## config.mk

```make
export PLATFORM = asap7
export DESIGN_NAME = fft_bfly_addr_gen
export DESIGN_NICKNAME = d
export VERILOG_FILES = /design/src/rtl/fft_pkg.sv /design/src/rtl/fft_delay_line.sv /design/src/rtl/fft_bfly_addr_gen.sv
export SDC_FILE = /design/constraint.sdc
export NUM_CORES = 1
export LEC_CHECK = 0
export BUFFER_PORTS_ARGS = -buffer_cell BUFx4_ASAP7_75t_R
export CAP_MARGIN = 0
export CORE_ASPECT_RATIO = 1.5
export CORE_MARGIN = 1
export CORE_UTILIZATION = 55
export CORNER = WC
export DETAILED_ROUTE_END_ITERATION = 16
export HOLD_SLACK_MARGIN = 10.0
export PLACE_DENSITY = 0.79
export SETUP_SLACK_MARGIN = 30.0
export SYNTH_ARGS = -nofsm -noshare
export SYNTH_HDL_FRONTEND = slang
export SYNTH_HIERARCHICAL = 1
export SYNTH_MINIMUM_KEEP_SIZE = 0
export SYNTH_SLANG_ARGS = --single-unit
```

## constraint.sdc

```tcl
# times in ps, capacitances in fF
create_clock -name clk -period 380 [get_ports clk]
set_input_delay 38 -clock clk [delete_from_list [all_inputs] [get_ports clk]]
set_output_delay 38 -clock clk [all_outputs]
set_load 3 [all_outputs]
```

## src/rtl/fft_pkg.sv

```systemverilog
// Shared types and address math for the radix-2 DIT FFT
// butterfly address generator.
package fft_pkg;

  localparam int AW = 16;

  localparam logic [1:0] S_IDLE  = 2'd0;
  localparam logic [1:0] S_RUN   = 2'd1;
  localparam logic [1:0] S_DRAIN = 2'd2;
  localparam logic [1:0] S_DONE  = 2'd3;

  typedef struct packed {
    logic [AW-1:0] a;
    logic [AW-1:0] b;
    logic [AW-1:0] tw;
  } bfly_addr_t;

  function automatic int log2n(input int n);
    return $clog2(n);
  endfunction

  function automatic bfly_addr_t bfly_addr(
    input logic [AW-1:0] idx,
    input int            s,
    input int            lg
  );
    bfly_addr_t    r;
    logic [AW-1:0] h;
    logic [AW-1:0] pos;
    h    = AW'(1) << s;
    pos  = idx & (h - AW'(1));
    r.a  = ((idx >> s) << (s + 1)) | pos;
    r.b  = r.a + h;
    r.tw = pos << (lg - 1 - s);
    return r;
  endfunction

endpackage

```

## src/rtl/fft_delay_line.sv

```systemverilog
// Reset-clearable shift register; the MSB of each word is
// its valid bit, so pipe_empty reports no valid entry in flight.
module fft_delay_line #(
  parameter int W     = 1,
  parameter int DEPTH = 1
) (
  input  logic         clk,
  input  logic         rstn,
  input  logic [W-1:0] din,
  output logic [W-1:0] dout,
  output logic         pipe_empty
);

  logic [W-1:0] pipe_q [DEPTH];
  logic [W-1:0] pipe_d [DEPTH];

  always_comb begin
    pipe_d[0] = din;
    for (int i = 1; i < DEPTH; i++) begin
      pipe_d[i] = pipe_q[i-1];
    end
  end

  always_ff @(posedge clk) begin
    if (!rstn) begin
      for (int i = 0; i < DEPTH; i++) begin
        pipe_q[i] <= '0;
      end
    end else begin
      for (int i = 0; i < DEPTH; i++) begin
        pipe_q[i] <= pipe_d[i];
      end
    end
  end

  always_comb begin
    pipe_empty = 1'b1;
    for (int i = 0; i < DEPTH; i++) begin
      if (pipe_q[i][W-1]) pipe_empty = 1'b0;
    end
  end

  assign dout = pipe_q[DEPTH-1];

endmodule

```

## src/rtl/fft_bfly_addr_gen.sv

```systemverilog
// Butterfly address generator and stage sequencer for an
// in-place radix-2 DIT FFT over bit-reversed input.
module fft_bfly_addr_gen
  import fft_pkg::*;
#(
  parameter int N        = 16,
  parameter int BFLY_LAT = 3
) (
  input  logic                         clk,
  input  logic                         rstn,
  input  logic                         frame_start,
  input  logic [$clog2(N)-2:0]         bfly_idx,
  input  logic                         bfly_vld,
  output logic                         cnt_start,
  output logic                         rd_en,
  output logic [$clog2(N)-1:0]         rd_addr_a,
  output logic [$clog2(N)-1:0]         rd_addr_b,
  output logic [$clog2(N)-2:0]         tw_idx,
  output logic                         wr_en,
  output logic [$clog2(N)-1:0]         wr_addr_a,
  output logic [$clog2(N)-1:0]         wr_addr_b,
  output logic [$clog2($clog2(N))-1:0] stage,
  output logic                         busy,
  output logic                         done
);

  localparam int LOG2N = log2n(N);
  localparam int SW    = $clog2(LOG2N);
  localparam int DW    = 1 + 2 * LOG2N;
  localparam logic [SW-1:0] LAST = SW'(LOG2N - 1);

  logic [1:0]       state_q, state_d;
  logic [SW-1:0]    stage_q, stage_d;
  logic             cnt_start_q, cnt_start_d;
  logic             busy_q, busy_d;
  logic             done_q, done_d;
  logic             vld_q, vld_d;
  logic             rd_en_q, rd_en_d;
  logic [LOG2N-1:0] rd_a_q, rd_a_d;
  logic [LOG2N-1:0] rd_b_q, rd_b_d;
  logic [LOG2N-2:0] tw_q, tw_d;

  bfly_addr_t ba;
  logic       pipe_empty;
  logic [DW-1:0] wb;
  logic       addr_unused;

  assign ba = bfly_addr(AW'(bfly_idx), int'(stage_q), LOG2N);
  // Upper bits are zero by construction at LOG2N-bit widths
  assign addr_unused = ^{ba.a[AW-1:LOG2N], ba.b[AW-1:LOG2N],
                         ba.tw[AW-1:LOG2N-1]};

  always_comb begin
    state_d     = state_q;
    stage_d     = stage_q;
    busy_d      = busy_q;
    cnt_start_d = 1'b0;
    done_d      = 1'b0;
    vld_d       = 1'b0;
    rd_en_d     = 1'b0;
    rd_a_d      = '0;
    rd_b_d      = '0;
    tw_d        = '0;
    unique case (state_q)
      S_IDLE: begin
        if (frame_start) begin
          stage_d     = '0;
          cnt_start_d = 1'b1;
          busy_d      = 1'b1;
          state_d     = S_RUN;
        end
      end
      S_RUN: begin
        vld_d = bfly_vld;
        if (bfly_vld) begin
          rd_en_d = 1'b1;
          rd_a_d  = ba.a[LOG2N-1:0];
          rd_b_d  = ba.b[LOG2N-1:0];
          tw_d    = ba.tw[LOG2N-2:0];
        end
        if (vld_q && !bfly_vld) state_d = S_DRAIN;
      end
      S_DRAIN: begin
        // Next stage reads only after every write of this one
        if (pipe_empty && !rd_en_q) begin
          if (stage_q == LAST) begin
            done_d  = 1'b1;
            state_d = S_DONE;
          end else begin
            stage_d     = stage_q + 1'b1;
            cnt_start_d = 1'b1;
            state_d     = S_RUN;
          end
        end
      end
      S_DONE: begin
        busy_d  = 1'b0;
        state_d = S_IDLE;
      end
      default: state_d = S_IDLE;
    endcase
  end

  always_ff @(posedge clk) begin
    if (!rstn) begin
      state_q     <= S_IDLE;
      stage_q     <= '0;
      cnt_start_q <= 1'b0;
      busy_q      <= 1'b0;
      done_q      <= 1'b0;
      vld_q       <= 1'b0;
      rd_en_q     <= 1'b0;
      rd_a_q      <= '0;
      rd_b_q      <= '0;
      tw_q        <= '0;
    end else begin
      state_q     <= state_d;
      stage_q     <= stage_d;
      cnt_start_q <= cnt_start_d;
      busy_q      <= busy_d;
      done_q      <= done_d;
      vld_q       <= vld_d;
      rd_en_q     <= rd_en_d;
      rd_a_q      <= rd_a_d;
      rd_b_q      <= rd_b_d;
      tw_q        <= tw_d;
    end
  end

  fft_delay_line #(
    .W     (DW),
    .DEPTH (BFLY_LAT)
  ) u_wb (
    .clk        (clk),
    .rstn       (rstn),
    .din        ({rd_en_q, rd_a_q, rd_b_q}),
    .dout       (wb),
    .pipe_empty (pipe_empty)
  );

  assign wr_en     = wb[DW-1];
  assign wr_addr_a = wb[2*LOG2N-1:LOG2N];
  assign wr_addr_b = wb[LOG2N-1:0];

  assign cnt_start = cnt_start_q;
  assign rd_en     = rd_en_q;
  assign rd_addr_a = rd_a_q;
  assign rd_addr_b = rd_b_q;
  assign tw_idx    = tw_q;
  assign stage     = stage_q;
  assign busy      = busy_q;
  assign done      = done_q;

endmodule

```

## asap7_excerpts/config.mk

```make
# From asap7/config.mk (excerpt)
# The design's config.mk overrides what is set with ?=.
export DONT_USE_CELLS          = *x1p*_ASAP7* *xp*_ASAP7*
export DONT_USE_CELLS          += SDF* ICG*
export MIN_ROUTING_LAYER       ?= M2
export MIN_CLK_ROUTING_LAYER   ?= M4
export MAX_ROUTING_LAYER       ?= M7
```

## asap7_excerpts/tech.lef

```lef
# From asap7/lef/asap7_tech_1x_201209.lef (excerpt)
LAYER M1
  TYPE ROUTING ;
  DIRECTION VERTICAL ;
  PITCH 0.036 ;
  WIDTH 0.018 ;
END M1
LAYER M2
  TYPE ROUTING ;
  DIRECTION HORIZONTAL ;
  WIDTH 0.018 ;
  PITCH 0.045 0.036 ;
END M2
LAYER M3
  TYPE ROUTING ;
  DIRECTION VERTICAL ;
  PITCH 0.036 ;
  WIDTH 0.018 ;
END M3
LAYER M4
  TYPE ROUTING ;
  DIRECTION HORIZONTAL ;
  PITCH 0.048 ;
  WIDTH 0.024 ;
END M4
LAYER M5
  TYPE ROUTING ;
  DIRECTION VERTICAL ;
  PITCH 0.048 ;
  WIDTH 0.024 ;
END M5
LAYER M6
  TYPE ROUTING ;
  DIRECTION HORIZONTAL ;
  PITCH 0.064 ;
  WIDTH 0.032 ;
END M6
LAYER M7
  TYPE ROUTING ;
  DIRECTION VERTICAL ;
  PITCH 0.064 ;
  WIDTH 0.032 ;
  TYPE ROUTING ;
  DIRECTION VERTICAL ;
END M7
# From asap7/lef/asap7sc7p5t_28_R_1x_220121a.lef (excerpt)
SITE asap7sc7p5t
  CLASS CORE ;
  SIZE 0.054 BY 0.270 ;
END asap7sc7p5t
```

## asap7_excerpts/setRC.tcl

```tcl
# From asap7/setRC.tcl (excerpt)
# kohm/um and fF/um, for estimates until the routed wires are extracted.
set_layer_rc -layer M2 -resistance 4.62311E-02 -capacitance 1.84542E-01
set_layer_rc -layer M3 -resistance 3.63251E-02 -capacitance 1.53955E-01
set_layer_rc -layer M4 -resistance 2.03083E-02 -capacitance 1.89434E-01
set_layer_rc -layer M5 -resistance 1.93005E-02 -capacitance 1.71593E-01
set_layer_rc -layer M6 -resistance 1.18619E-02 -capacitance 1.76146E-01
set_layer_rc -layer M7 -resistance 1.25311E-02 -capacitance 1.47030E-01
set_wire_rc -signal -resistance 3.23151E-02 -capacitance 1.73323E-01
set_wire_rc -clock -resistance 5.13971E-02 -capacitance 1.44549E-01
```

## asap7_excerpts/cells.lib

```liberty
/* Parts of the Liberty data used for synthesis and timing (excerpt, values as in the source). It
   holds, for a selection of cell families, the type with the most total area after synthesis of the
   first run. Some cells of the worst setup path after synthesis of the first run are included.
   Delay tables are given for some arcs of that path. Units and nominal conditions, the same in each
   file, are given once. Other cells, attributes and tables are omitted. */
/* asap7/lib/NLDM/asap7sc7p5t_INVBUF_RVT_SS_nldm_220122.lib.gz */
library (asap7sc7p5t_INVBUF_RVT_SS_nldm_211120) {
  delay_model : table_lookup;
  capacitive_load_unit (1,ff);
  leakage_power_unit : "1pW";
  time_unit : "1ps";
  voltage_unit : "1V";
  input_threshold_pct_fall : 50;
  input_threshold_pct_rise : 50;
  nom_temperature : 100;
  nom_voltage : 0.63;
  output_threshold_pct_fall : 50;
  output_threshold_pct_rise : 50;
  slew_lower_threshold_pct_fall : 10;
  slew_lower_threshold_pct_rise : 10;
  slew_upper_threshold_pct_fall : 90;
  slew_upper_threshold_pct_rise : 90;
  operating_conditions (PVT_0P63V_100C) {
    process : 1;
    temperature : 100;
    voltage : 0.63;
  }
  cell (INVx1_ASAP7_75t_R) {
    area : 0.04374;
    leakage_power () {
      value : 707.158;
    }
    pin (Y) {
      direction : output;
      function : "!A";
      max_capacitance : 46.08;
    }
    pin (A) {
      direction : input;
      capacitance : 0.578766;
    }
  }
}
/* asap7/lib/NLDM/asap7sc7p5t_SEQ_RVT_SS_nldm_220123.lib */
library (asap7sc7p5t_SEQ_RVT_SS_nldm_220123) {
  lu_table_template (delay_template_7x7) {
    variable_1 : input_net_transition;
    variable_2 : total_output_net_capacitance;
  }
  cell (DFFHQNx1_ASAP7_75t_R) {
    area : 0.2916;
    leakage_power () {
      value : 3148.24;
    }
    pin (QN) {
      direction : output;
      function : "IQN";
      max_capacitance : 46.08;
      timing () {
        related_pin : "CLK";
        timing_sense : non_unate;
        timing_type : rising_edge;
        cell_rise (delay_template_7x7) {
          index_1 ("5, 10, 20, 40, 80, 160, 320");
          index_2 ("0.72, 1.44, 2.88, 5.76, 11.52, 23.04, 46.08");
          values ( \
            "68.8935, 76.5347, 89.0468, 110.158, 148.157, 222.098, 369.315", \
            "70.7005, 78.3365, 90.8545, 111.962, 149.964, 223.905, 371.122", \
            "74.3807, 82.0118, 94.5251, 115.641, 153.635, 227.579, 374.803", \
            "81.1795, 88.81, 101.323, 122.435, 160.434, 234.392, 381.591", \
            "91.51, 99.1698, 111.686, 132.8, 170.79, 244.732, 391.961", \
            "106.218, 113.873, 126.389, 147.51, 185.513, 259.439, 406.666", \
            "126.752, 134.408, 146.944, 168.06, 206.058, 280.033, 427.459" \
          );
        }
      }
    }
    pin (CLK) {
      direction : input;
      capacitance : 0.446638;
    }
    pin (D) {
      direction : input;
      capacitance : 0.524726;
    }
    ff (IQN,IQNN) {
      clocked_on : "CLK";
      next_state : "!D";
    }
  }
}
/* asap7/lib/NLDM/asap7sc7p5t_SIMPLE_RVT_SS_nldm_211120.lib.gz */
library (asap7sc7p5t_SIMPLE_RVT_SS_nldm_211120) {
  lu_table_template (delay_template_7x7_x1) {
    variable_1 : input_net_transition;
    variable_2 : total_output_net_capacitance;
  }
  cell (AND2x4_ASAP7_75t_R) {
    area : 0.1458;
    leakage_power () {
      value : 4516.92;
    }
    pin (Y) {
      direction : output;
      function : "(A * B)";
      max_capacitance : 184.32;
    }
    pin (A) {
      direction : input;
      capacitance : 0.952813;
    }
    pin (B) {
      direction : input;
      capacitance : 0.914873;
    }
  }
  cell (AND3x1_ASAP7_75t_R) {
    area : 0.08748;
    pin (Y) {
      direction : output;
      function : "(A * B * C)";
      max_capacitance : 46.08;
      timing () {
        related_pin : "A";
        timing_sense : positive_unate;
        timing_type : combinational;
        cell_rise (delay_template_7x7_x1) {
          index_1 ("5, 10, 20, 40, 80, 160, 320");
          index_2 ("0.72, 1.44, 2.88, 5.76, 11.52, 23.04, 46.08");
          values ( \
            "32.363, 38.2503, 48.4639, 67.4339, 104.471, 178.087, 325.214", \
            "33.5846, 39.4372, 49.68, 68.6199, 105.639, 179.299, 326.463", \
            "36.3848, 42.2546, 52.4902, 71.4648, 108.483, 182.143, 329.266", \
            "42.2451, 48.0964, 58.3239, 77.2968, 114.34, 188.013, 335.146", \
            "51.2541, 57.2655, 67.7861, 86.8712, 123.962, 197.656, 344.785", \
            "64.2065, 70.3738, 81.1003, 100.238, 137.65, 211.459, 358.514", \
            "83.2078, 89.9313, 100.73, 120.083, 157.588, 231.931, 379.383" \
          );
        }
      }
    }
    pin (A) {
      direction : input;
      capacitance : 0.548668;
    }
    pin (B) {
      direction : input;
      capacitance : 0.511133;
    }
    pin (C) {
      direction : input;
      capacitance : 0.510343;
    }
  }
}
```

Word level (Yosys, flattened, before mapping)
Memory sizes are Yosys's and may differ from the RTL's.
Index checks and enable logic that the tools add are counted.

cells by class
  reductions and logical operators = 13
  shifts and indexed selects = 4
  bitwise gates (word level) = 5
  mux-type cells = 25
  add/sub/neg operators = 5
  equality and inequality tests = 8

operators with widths
  operator                                             count
  << shifter 16 x 32 -> 3 bit                          1
  2-to-1 mux 9 bit                                     3
  bitwise AND 3 x 16 -> 16 bit                         1
  << shifter 1 x 2 -> 16 bit (first input constant)    1
  << shifter 16 x 3 -> 4 bit                           1
  >> shifter 3 x 2 -> 16 bit                           1
  subtractor 16 x 1 -> 16 bit (second input constant)  1
  2-to-1 mux 2 bit                                     7
  2-to-1 mux 1 bit                                     11
  AND reduction 3 bit                                  3
  inequality test 2 bit (second input constant)        4
  one-hot mux 2 bit (4 select lines)                   1
  == test 2 bit (second input constant)                3
  adder 4 bit                                          1
  bitwise OR 4 bit                                     1
  one-hot mux 1 bit (2 select lines)                   2
  one-hot mux 2 bit (2 select lines)                   1
  AND reduction 2 bit                                  2
  AND reduction 4 bit                                  1
  nonzero test 2 bit                                   2
  adder 2 x 1 -> 3 bit (second input constant)         1
  bitwise OR 1 bit                                     3
  subtractor 2 x 2 -> 3 bit (first input constant)     1
  adder 2 x 1 -> 2 bit (second input constant)         1
  4 further kinds                                      6

storage, ports and cells
  bits in registers = 20
  input bits = 7
  logic and storage cells = 71
  RAM bits = 27
  memories = 1
  output and inout port bits = 26

memories
  memory       words  bits a word  rd ports  clocked after memory_dff  wr ports  RTL line              source
  u_wb.pipe_q  3      9            3         0                         3         fft_delay_line.sv:14  logic [W-1:0] pipe_q [DEPTH];

Depth between registers and ports, before layout
Gate-level depths: netlist of the first run.

  depth in word-level cells = 6
  mapped depth = 6
  mapped depth without buffers = 5

By module
Netlist of the first run, hierarchy kept.

by module, submodules not included
  module             cells an instance  sequential area each (µm²)  area each (µm²)  instances
  fft_delay_line     84                 7.873                       12.962           1
  fft_bfly_addr_gen  96                 5.540                       12.116           1

Least setup slack after synthesis of the first run
Ideal clock, no wire load.

  kind = register to register
  start = memory u_wb/pipe_q[0][26] (netlist bit)
  end = register stage_q[0] (netlist: stage[0])
  setup time = 7.9 ps
  buffers on the path = 1
  stages on the path, launching flop included = 7
  clock period less this slack = 315.4 ps
  path slack = 64.6 ps
  required time = 372.1 ps
  data arrival time = 307.4 ps
  cells stage by stage = DFFHQNx1 > AND3x1 > AND3x1 > AOI21x1 > OR3x1 > OA211x2 > BUFx6f

RTL lines
  element                 RTL line                  source
  start: declaration      fft_delay_line.sv:14
  end signal: assignment  fft_bfly_addr_gen.sv:118  stage_q <= stage_d;
  end: declaration        fft_bfly_addr_gen.sv:33   logic [SW-1:0] stage_q, stage_d;

Worst setup path in the final report of the first run
  start = register state_q[0]
  end = register rd_b_q[1] (netlist: rd_addr_b[1])

between the ends
  cells in the longest elaborated chain, start to end = 2

ends and longest elaborated chain
  element                               RTL line                  source
  start: declaration                    fft_bfly_addr_gen.sv:32   logic [1:0] state_q, state_d;
  start signal: assignment              fft_bfly_addr_gen.sv:117  state_q <= state_d;
  == test 2 x 1 -> 1 bit                fft_bfly_addr_gen.sv:64   unique case (state_q)
  AND reduction 3 bit (no source line)  n/a
  end signal: assignment                fft_bfly_addr_gen.sv:125  rd_b_q <= rd_b_d;
  end: declaration                      fft_bfly_addr_gen.sv:40   logic [LOG2N-1:0] rd_b_q, rd_b_d;

No other way between the ends.
A chain may end at the register's enable or synchronous reset.

Use of the excerpt's cells after synthesis of the first run
cells by type
  cell              count  area (µm²)
  DFFHQNx1          46     13.414
  AND2x4            20     2.916
  INVx1             47     2.056
  AND3x1            7      0.612
  other types (19)  60     6.080
  all cells         180    25.078

Slew, load and delay along the worst setup path after synthesis of the first run
Ideal clock, no wire load.

start of the path
  kind = register to register
  launch clock arrival = 0.0 ps

arc by arc
  cell      pins       edges         input transition (ps)  output load (fF)  cell delay (ps)
  DFFHQNx1  CLK -> QN  rise -> rise  0.0                    1.13              71.4
  AND3x1    A -> Y     rise -> rise  34.3                   1.44              46.4
  AND3x1    B -> Y     rise -> rise  30.1                   1.38              45.1
  AOI21x1   A2 -> Y    rise -> fall  30.6                   1.05              18.5
  OR3x1     B -> Y     fall -> fall  27.3                   0.36              44.4
  OA211x2   B -> Y     fall -> fall  15.3                   1.12              54.7
  BUFx6f    A -> Y     fall -> fall  22.9                   0.52              27.0

end of the path
  data arrival time = 307.4 ps
  required time = 372.1 ps
  path slack = 64.6 ps

==> flow_summary.json, run 1 <==
{
  "die_h_um": 10.3,
  "setup_viol": 0,
  "crit_chain": "INVx1 -> AND4x2 -> OA21x2 -> OA21x2",
  "ant_nets": 0,
  "ys_seq_elements": 46,
  "multi_input_area_um2": 8.54,
  "core_area_um2": 44.2,
  "outcome": "completed",
  "cp-start-kind": "register",
  "fmax_ghz": 2.99,
  "insertion_delay_ps": 80,
  "drv_slew": 0,
  "post_drt_via_cell_ratio": 5.02,
  "ys_seq_area_frac": 0.535,
  "fillCellCount": 223,
  "cp_slowest_stage_delay_ps": 118,
  "placed_cells": 264,
  "slew_headroom": 0.530,
  "synthCells": 180,
  "grt_util_m3": 0.139,
  "critical-path-top-delay-family": "flip-flops",
  "finalHoldViolations": 0,
  "critPathBufInv": 1,
  "yosysWarnings": 34,
  "cp_max_fo": 12,
  "grt_pass1_wl_um": 592,
  "peakVddDrop_mv": 3.33,
  "postSynthAreaPerCell_um2": 0.139,
  "min_path_type": "in -> reg",
  "die_w_um": 7.51,
  "area_delta_synth_final_pct": 21.1,
  "start_util": 0.568,
  "gr-total-overflow": 0,
  "cp.arrival_ps": 396,
  "final_common_cell": "INVx1",
  "hold_ws_ps": 21.2,
  "ios": 33,
  "post-route-drc-count": 0,
  "clock-sinks": 46,
  "io_buffer_count": 32,
  "cts-root-to-sink-buffers": 2,
  "path_common_cell": "OA21x2",
  "synth_nets": 187,
  "cpMaxStageDelayCell": "DFFHQNx1",
  "cts_tree": "built",
  "required_ps": 441,
  "grtUsagem2": 0.0914,
  "gp_congestion": 0.501,
  "period_needed_ps": 335,
  "root_buffer": "BUFx2",
  "first_global_vias": 1464,
  "drt-initial-drc-count": 21,
  "die_area_um2": 77.2,
  "mostFrequentLayoutCells": "47 x INVx1, 44 x DFFHQNx1, 32 x BUFx4",
  "seqCellArea_um2": 13.4,
  "fin_ws_ps": 45.2,
  "crit_type": "reg -> reg",
  "p_per_area_nw_per_um2": 5880,
  "netlist-cell-type-count": 23,
  "rows": 30,
  "layout.cells.non_filler": 280,
  "cp-end-kind": "register",
  "wl_per_cell_um": 1.26,
  "layout-drive-gt1-share": 0.473,
  "antenna_cells": 0,
  "via_count": 1406,
  "fin_crit_sh": 0.881,
  "pre_cts_slack_ps": 56.3,
  "tightest_slew_ps": 150,
  "drt_pre_antenna_iters": 2,
  "postRouteWirelength_um": 354,
  "grt_start_max_net_pins": 34,
  "fin_nets": 226,
  "place.detailed.hpwl_um": 275,
  "p_leak_nw": 474,
  "htreeDepth": 2,
  "grt_usage": 0.0593,
  "rrSetupSlack_ps": 45,
  "grt.busiest_layer": "M3",
  "fin_setup_tns_ps": 0,
  "numCtsBuffers": 5,
  "use_m4": 0.0252,
  "finClkSkew_ps": 7.26,
  "max_cap_viol_count": 0,
  "cts.clk_slew.worst_paths_ps": 57,
  "rsz0062_at_grt": "false",
  "synthesis.area_um2": 25.1
}
==> final timing paths <==
check,start,end,cells after the start
max,state_q[0]$_SDFFE_PN0P_,rd_addr_b[1]$_SDFF_PN0_,4
min,frame_start,stage[1]$_SDFFE_PN0P_,3
min reg2reg,rd_addr_b[3]$_SDFF_PN0_,u_wb/pipe_q[0][3]$_SDFF_PN0_,2
max reg2reg,state_q[0]$_SDFFE_PN0P_,rd_addr_b[1]$_SDFF_PN0_,4
==> flip-flops by register name (all words and copies together) (netlist names) <==
register	flops
busy	1
cnt_start	1
done	1
rd_addr_a	4
rd_addr_b	4
stage	2
state_q	2
tw_idx	3
u_wb/pipe_q	27
vld_q	1
==> worst reg2reg max path: cells and delay by family, from the launching register on <==
kind / cells / stage delay (ps)
and+or+nand+nor: 1 / 84
DFF: 1 / 118
buffers and inverters: 1 / 39
AOI/OAI and AO/OA: 2 / 75
==> final cells by class <==
| type | instances | share of cell area |
|---|---|---|
| sequential | 46 | 0.443 |
| multi-input combinational | 77 | 0.281 |
| timing repair buffer | 41 | 0.130 |
| inverter | 48 | 0.0696 |
| tap | 60 | 0.0576 |
| clock buffer | 7 | 0.0168 |
| clock inverter | 1 | 0.00240 |
==> synthesized netlist by cell type <==
cell / number / area, um^2
AND2x4: 20 / 2.92
OR3x1: 3 / 0.262
AND3x1: 7 / 0.612
OA21x2: 7 / 0.714
BUFx3: 1 / 0.0875
AND2x2: 16 / 1.40
INVx2: 1 / 0.0583
NAND2x1: 2 / 0.175
AO22x1: 1 / 0.131
BUFx6f: 4 / 0.583
AOI21x1: 1 / 0.117
AO21x1: 7 / 0.612
NOR2x1: 2 / 0.175
OA211x2: 5 / 0.583
BUFx2: 3 / 0.219
NOR3x1: 2 / 0.321
AND4x2: 1 / 0.117
AND3x4: 1 / 0.204
BUFx4f: 1 / 0.117
OR4x2: 1 / 0.117
OR2x2: 1 / 0.0875
INVx1: 47 / 2.06
DFFHQNx1: 46 / 13.4
==> timing repair <==
item                                    4_1_cts  5_1_grt
setup buffers                                 1        1
endpoints found under the setup margin        2        1
hold buffers                                  5        1
endpoints found under the hold margin         5        1
resized for setup                             2        0
==> kinds of logic (layout without fill, tap and decap cells) <==
family | count (synthesis) | count (layout) | share of synthesized area
compound gates | 21 | 21 | 0.0860
buf+inv | 57 | 97 | 0.124
flops | 46 | 46 | 0.535
simple gates | 56 | 56 | 0.255
==> power by group <==
group | total [W] | internal, W | switching (W)
clock network | 0.0000484 | 0.0000155 | 0.0000329
registers | 0.000115 | 0.000114 | 0.000000925
logic | 0.0000149 | 0.00000756 | 0.00000699
total | 0.000179 | 0.000137 | 0.0000408
==> routing by layer <==
metal	routed length, um	part of all wire
M2	102	0.29
M3	209	0.59
M6	0	0
M7	0	0
M4	25	0.071
M5	16	0.045
==> stage by stage <==
step	util	instance area (um^2)	power [W]
4_1_cts	0.684	30.2	0.000179
3_3_place_gp	0.660	29.2	0.000134
6_report	0.687	30.4	0.000179
5_1_grt	0.687	30.4	0.000183
2_1_floorplan	-	25.1	0.000130
3_5_place_dp	0.660	29.2	0.000134
Power figures use the tool's default switching activity.
==> inputs of run 2 (changes only) <==
--- a/config.mk
+++ b/config.mk
@@ -6,14 +6,16 @@
 export NUM_CORES = 1
 export LEC_CHECK = 0
 export BUFFER_PORTS_ARGS = -buffer_cell BUFx4_ASAP7_75t_R
-export CAP_MARGIN = 0
+export CAP_MARGIN = 20
 export CORE_ASPECT_RATIO = 1.5
 export CORE_MARGIN = 1
 export CORE_UTILIZATION = 55
 export CORNER = WC
+export CTS_CLUSTER_DIAMETER = 30
 export DETAILED_ROUTE_END_ITERATION = 16
 export HOLD_SLACK_MARGIN = 10.0
 export PLACE_DENSITY = 0.79
+export RECOVER_POWER = 25
 export SETUP_SLACK_MARGIN = 30.0
 export SYNTH_ARGS = -nofsm -noshare
 export SYNTH_HDL_FRONTEND = slang
==> flow_summary.json, run 2 (synthesis results as in run 1) <==
{
  "area_delta_synth_final_pct": 21.0,
  "utilization": 0.687,
  "fin_nets": 226,
  "die_h_um": 10.3,
  "numCtsBuffers": 5,
  "drv_slew": 0,
  "grt_pass1_wl_um": 592,
  "required_ps": 441,
  "peakVddDrop_mv": 3.33,
  "p_per_area_nw_per_um2": 5880,
  "insertion_delay_ps": 80,
  "finClkSkew_ps": 7.26,
  "cp-start-kind": "register",
  "rows": 30,
  "post-route-drc-count": 0,
  "pre_cts_slack_ps": 56.3,
  "core_area_um2": 44.2,
  "crit_type": "reg -> reg",
  "tightest_slew_ps": 221,
  "ant_nets": 0,
  "via_count": 1406,
  "cp_max_fo": 12,
  "layout-drive-gt1-share": 0.473,
  "cts_tree": "built",
  "fmax_ghz": 2.99,
  "die_area_um2": 77.2,
  "seqCellArea_um2": 13.4,
  "hold_ws_ps": 21.1,
  "die_w_um": 7.51,
  "hp-start": "frame_start",
  "cp.arrival_ps": 396,
  "rr_startpoint": "state_q[0]$_SDFFE_PN0P_",
  "ios": 33,
  "fin_setup_tns_ps": 0,
  "place.detailed.hpwl_um": 275,
  "regMostFlops": "u_wb/pipe_q",
  "fin_crit_sh": 0.881,
  "cts.clk_slew.worst_paths_ps": 57,
  "period_needed_ps": 335,
  "post_drt_via_cell_ratio": 5.02,
  "final_common_cell": "INVx1",
  "root_buffer": "BUFx2",
  "first_global_vias": 1464,
  "setup_viol": 0,
  "use_m4": 0.0252,
  "htreeDepth": 2,
  "clock-sinks": 46,
  "mostFrequentLayoutCells": "47 x INVx1, 44 x DFFHQNx1, 32 x BUFx4",
  "postRouteWirelength_um": 354,
  "fin_ws_ps": 45.2,
  "grt.busiest_layer": "M3",
  "drt_pre_antenna_iters": 2,
  "cts-root-to-sink-buffers": 2,
  "rsz0062_at_grt": "false",
  "slew_headroom": 0.310,
  "wl_per_cell_um": 1.26,
  "grt_util_m3": 0.139,
  "power_w": 0.000178,
  "gp_congestion": 0.501,
  "max_cap_viol_count": 0,
  "outcome": "completed",
  "grtUsagem2": 0.0914,
  "min_path_type": "in -> reg",
  "largest_reg_flops": 27,
  "cp-startpoint": "state_q[0]$_SDFFE_PN0P_",
  "antenna_cells": 0,
  "start_util": 0.568,
  "gr-total-overflow": 0,
  "finalHoldViolations": 0,
  "fillCellCount": 223,
  "p_leak_nw": 473,
  "drt-initial-drc-count": 21,
  "cp-end-kind": "register",
  "multi_input_area_um2": 8.54,
  "grt_usage": 0.0593,
  "grt_start_max_net_pins": 34,
  "io_buffer_count": 32
}
## run 2: changes by cell type in the layout (fill, tap and decap cells not counted)
cell / change
BUFx2: +1
BUFx3: -1
## run 2: where the power goes
part           internal, W  total [W]  leakage [nW]  switching (W)
combinational   0.00000753  0.0000149           348     0.00000699
clock            0.0000155  0.0000484          7.66      0.0000329
sequential        0.000114   0.000115           118    0.000000925
total             0.000137   0.000178           473      0.0000408
## run 2: timing repair
item / CTS / global route
hold endpoints to repair: 5 / 1
hold buffers: 5 / 1
setup endpoints to repair: 2 / 1
resized for setup: 2 / 0
pin swaps: 0 / 0
setup buffers: 1 / 1
## run 2: metrics by stage
step / area [um^2] / cells
floorplan: 25.1 / 180
global placement: 29.2 / 264
detailed placement: 29.2 / 264
CTS: 30.2 / 278
global route: 30.4 / 280
finish: 30.4 / 280
## run 2: critical path: stages, from the launching register on
cell and delay [ps]:
DFFHQNx1 118, INVx1 39, AND4x2 84, OA21x2 43, OA21x2 31
## run 2: path summary, 6_finish.rpt
| path | endpoint | slack (ps) | cells after the start |
|---|---|---|---|
| min | stage[1]$_SDFFE_PN0P_ | 21 | 3 |
| max | rd_addr_b[1]$_SDFF_PN0_ | 45 | 4 |
| max reg2reg | rd_addr_b[1]$_SDFF_PN0_ | 45 | 4 |
| min reg2reg | u_wb/pipe_q[0][3]$_SDFF_PN0_ | 84 | 2 |
## run 2: final cells by class
| type | count | area share |
|---|---|---|
| sequential | 46 | 0.443 |
| multi-input combinational | 77 | 0.281 |
| timing repair buffer | 41 | 0.129 |
| inverter | 48 | 0.0696 |
| tap | 60 | 0.0576 |
| clock buffer | 7 | 0.0168 |
| clock inverter | 1 | 0.00240 |
## run 2: per-layer routing
layer	share of wire	wire length (um)	vias to the layer above
M7	0	0	-
M6	0	0	0
M5	0.045	16	0
M4	0.071	25	21
M3	0.59	209	58
M2	0.29	103	723
M1	-	-	604
==> inputs of run 3 (changes only) <==
--- a/config.mk
+++ b/config.mk
@@ -14,6 +14,7 @@
 export CTS_CLUSTER_DIAMETER = 30
 export DETAILED_ROUTE_END_ITERATION = 16
 export HOLD_SLACK_MARGIN = 10.0
+export MAX_ROUTING_LAYER = M5
 export PLACE_DENSITY = 0.79
 export RECOVER_POWER = 25
 export SETUP_SLACK_MARGIN = 30.0
==> flow_summary.json, run 3 (synthesis results as in run 1) <==
{
  "outcome": "completed",
  "io_buffer_count": 32,
  "max_cap_viol_count": 0,
  "core_area_um2": 44.2,
  "utilization": 0.685,
  "cpMaxStageDelayCell": "DFFHQNx1",
  "ios": 33,
  "cp_max_fo": 12,
  "postRouteWirelength_um": 342,
  "first_global_vias": 1450,
  "reg2reg_depth": 4,
  "pwr-share-seq": 0.648,
  "required_ps": 440,
  "p_comb_frac": 0.083,
  "die_h_um": 10.3,
  "p_per_area_nw_per_um2": 5870,
  "internal-power_w": 0.000137,
  "min_path_type": "in -> reg",
  "clock-sinks": 46,
  "cp-end-kind": "register",
  "critical-path-top-delay-family": "flip-flops",
  "insertion_delay_ps": 79,
  "die_w_um": 7.51,
  "cts_tree": "built",
  "p_sw_w": 0.0000403,
  "rsz0062_at_grt": "false",
  "period_needed_ps": 337,
  "numCtsBuffers": 5,
  "via_count": 1372,
  "ant_nets": 0,
  "antenna_cells": 0,
  "post_drt_via_cell_ratio": 4.92,
  "regMostFlops": "u_wb/pipe_q",
  "gr-total-overflow": 0,
  "crit_type": "reg -> reg",
  "design_area_um2": 30.3,
  "cp.arrival_ps": 396,
  "gp_congestion": 0.561,
  "wl_per_cell_um": 1.23,
  "hold_depth": 3,
  "peakVddDrop_mv": 3.26,
  "setup_viol": 0,
  "root_buffer": "BUFx2",
  "drv_slew": 0,
  "largest_reg_flops": 27,
  "tightest_slew_ps": 218,
  "final_common_cell": "INVx1",
  "cp_slowest_stage_delay_ps": 118,
  "grt_usage": 0.0759,
  "slew_headroom": 0.317,
  "finClkSkew_ps": 7.08,
  "layout-drive-gt1-share": 0.470,
  "critPathBufInv": 1,
  "clkPwrFrac": 0.269,
  "grt_pass1_wl_um": 585,
  "cts.clk_slew.worst_paths_ps": 57,
  "place.detailed.hpwl_um": 275,
  "grt_start_max_net_pins": 34,
  "cp-start-kind": "register",
  "path_common_cell": "OA21x2",
  "p_leak_nw": 472,
  "rows": 30,
  "fillCellCount": 232,
  "post-route-drc-count": 0,
  "fmax_ghz": 2.97,
  "start_util": 0.568,
  "die_area_um2": 77.2,
  "drt-initial-drc-count": 22,
  "mostFrequentLayoutCells": "47 x INVx1, 44 x DFFHQNx1, 32 x BUFx4",
  "fin_nets": 225,
  "crit_chain": "INVx1 -> AND4x2 -> OA21x2 -> OA21x2",
  "finalHoldViolations": 0,
  "htreeDepth": 2,
  "fin_crit_sh": 0.886,
  "cp_num_cells": 4,
  "swShare": 0.226,
  "fin_setup_tns_ps": 0,
  "drt_pre_antenna_iters": 2,
  "dpl_cell_area_um2": 29.2,
  "area_delta_synth_final_pct": 20.8,
  "cts-root-to-sink-buffers": 2
}
## run 3: cell types whose count changed in the layout (fill, tap and decap cells not counted)
cell | previous run | this run
BUFx2 | 16 | 15
## run 3: power groups by stage
stage	combinational [W]	sequential, W	clock, W
3_5_place_dp	0.0000141	0.000120	0
2_1_floorplan	0.0000102	0.000120	0
6_report	0.0000147	0.000115	0.0000479
5_1_grt	0.0000153	0.000115	0.0000524
3_3_place_gp	0.0000137	0.000120	0
4_1_cts	0.0000147	0.000115	0.0000491
## run 3: area by class of cell
class                      count  area (um^2)  share of cell area
clock buffer                   7        0.510              0.0169
clock inverter                 1       0.0729             0.00241
inverter                      48         2.11              0.0698
multi-input combinational     77         8.54               0.282
sequential                    46         13.4               0.444
tap                           60         1.75              0.0578
timing repair buffer          40         3.85               0.127
## run 3: per-stage QoR
stage | total power, W | std cells | setup WS [ps] | hold WS (ps)
after global placement | 0.000134 | 264 | 67.1 | 88.9
after global routing | 0.000183 | 279 | 36.1 | 12.5
final | 0.000178 | 279 | 43.4 | 19.4
after CTS | 0.000179 | 278 | 34.1 | 16.8
after floorplan | 0.000130 | 180 | 64.6 | 40.9
after detailed placement | 0.000134 | 264 | 55.6 | 88.9
## run 3: per-layer routing
metal	global-route usage	part of all wire	vias to the layer above	wire, um
M5	0.0275	0.044	0	15
M1	-	-	602	-
M4	0.0226	0.064	23	22
M6	-	0	0	0
M7	-	0	-	0
M3	0.137	0.58	65	199
M2	0.0928	0.31	682	105
## run 3: worst paths after layout
kind,startpoint,slack [ps],to
max reg2reg,state_q[0]$_SDFFE_PN0P_,43,rd_addr_b[1]$_SDFF_PN0_
min,bfly_idx[0],19,rd_addr_a[0]$_SDFF_PN0_
max,state_q[0]$_SDFFE_PN0P_,43,rd_addr_b[1]$_SDFF_PN0_
min reg2reg,rd_addr_b[3]$_SDFF_PN0_,83,u_wb/pipe_q[0][3]$_SDFF_PN0_
## run 3: worst min-delay path: stages
cell	delay, ps
BUFx2	23
BUFx4	42
AND3x1	25
## run 3: timing repair
| action | CTS | global route |
|---|---|---|
| pin swaps | 0 | 0 |
| endpoints found under the setup margin | 2 | 1 |
| setup buffers | 1 | 1 |
| hold endpoints to repair | 5 | 0 |
| gates resized for setup | 2 | 0 |
| hold buffers | 5 | 0 |
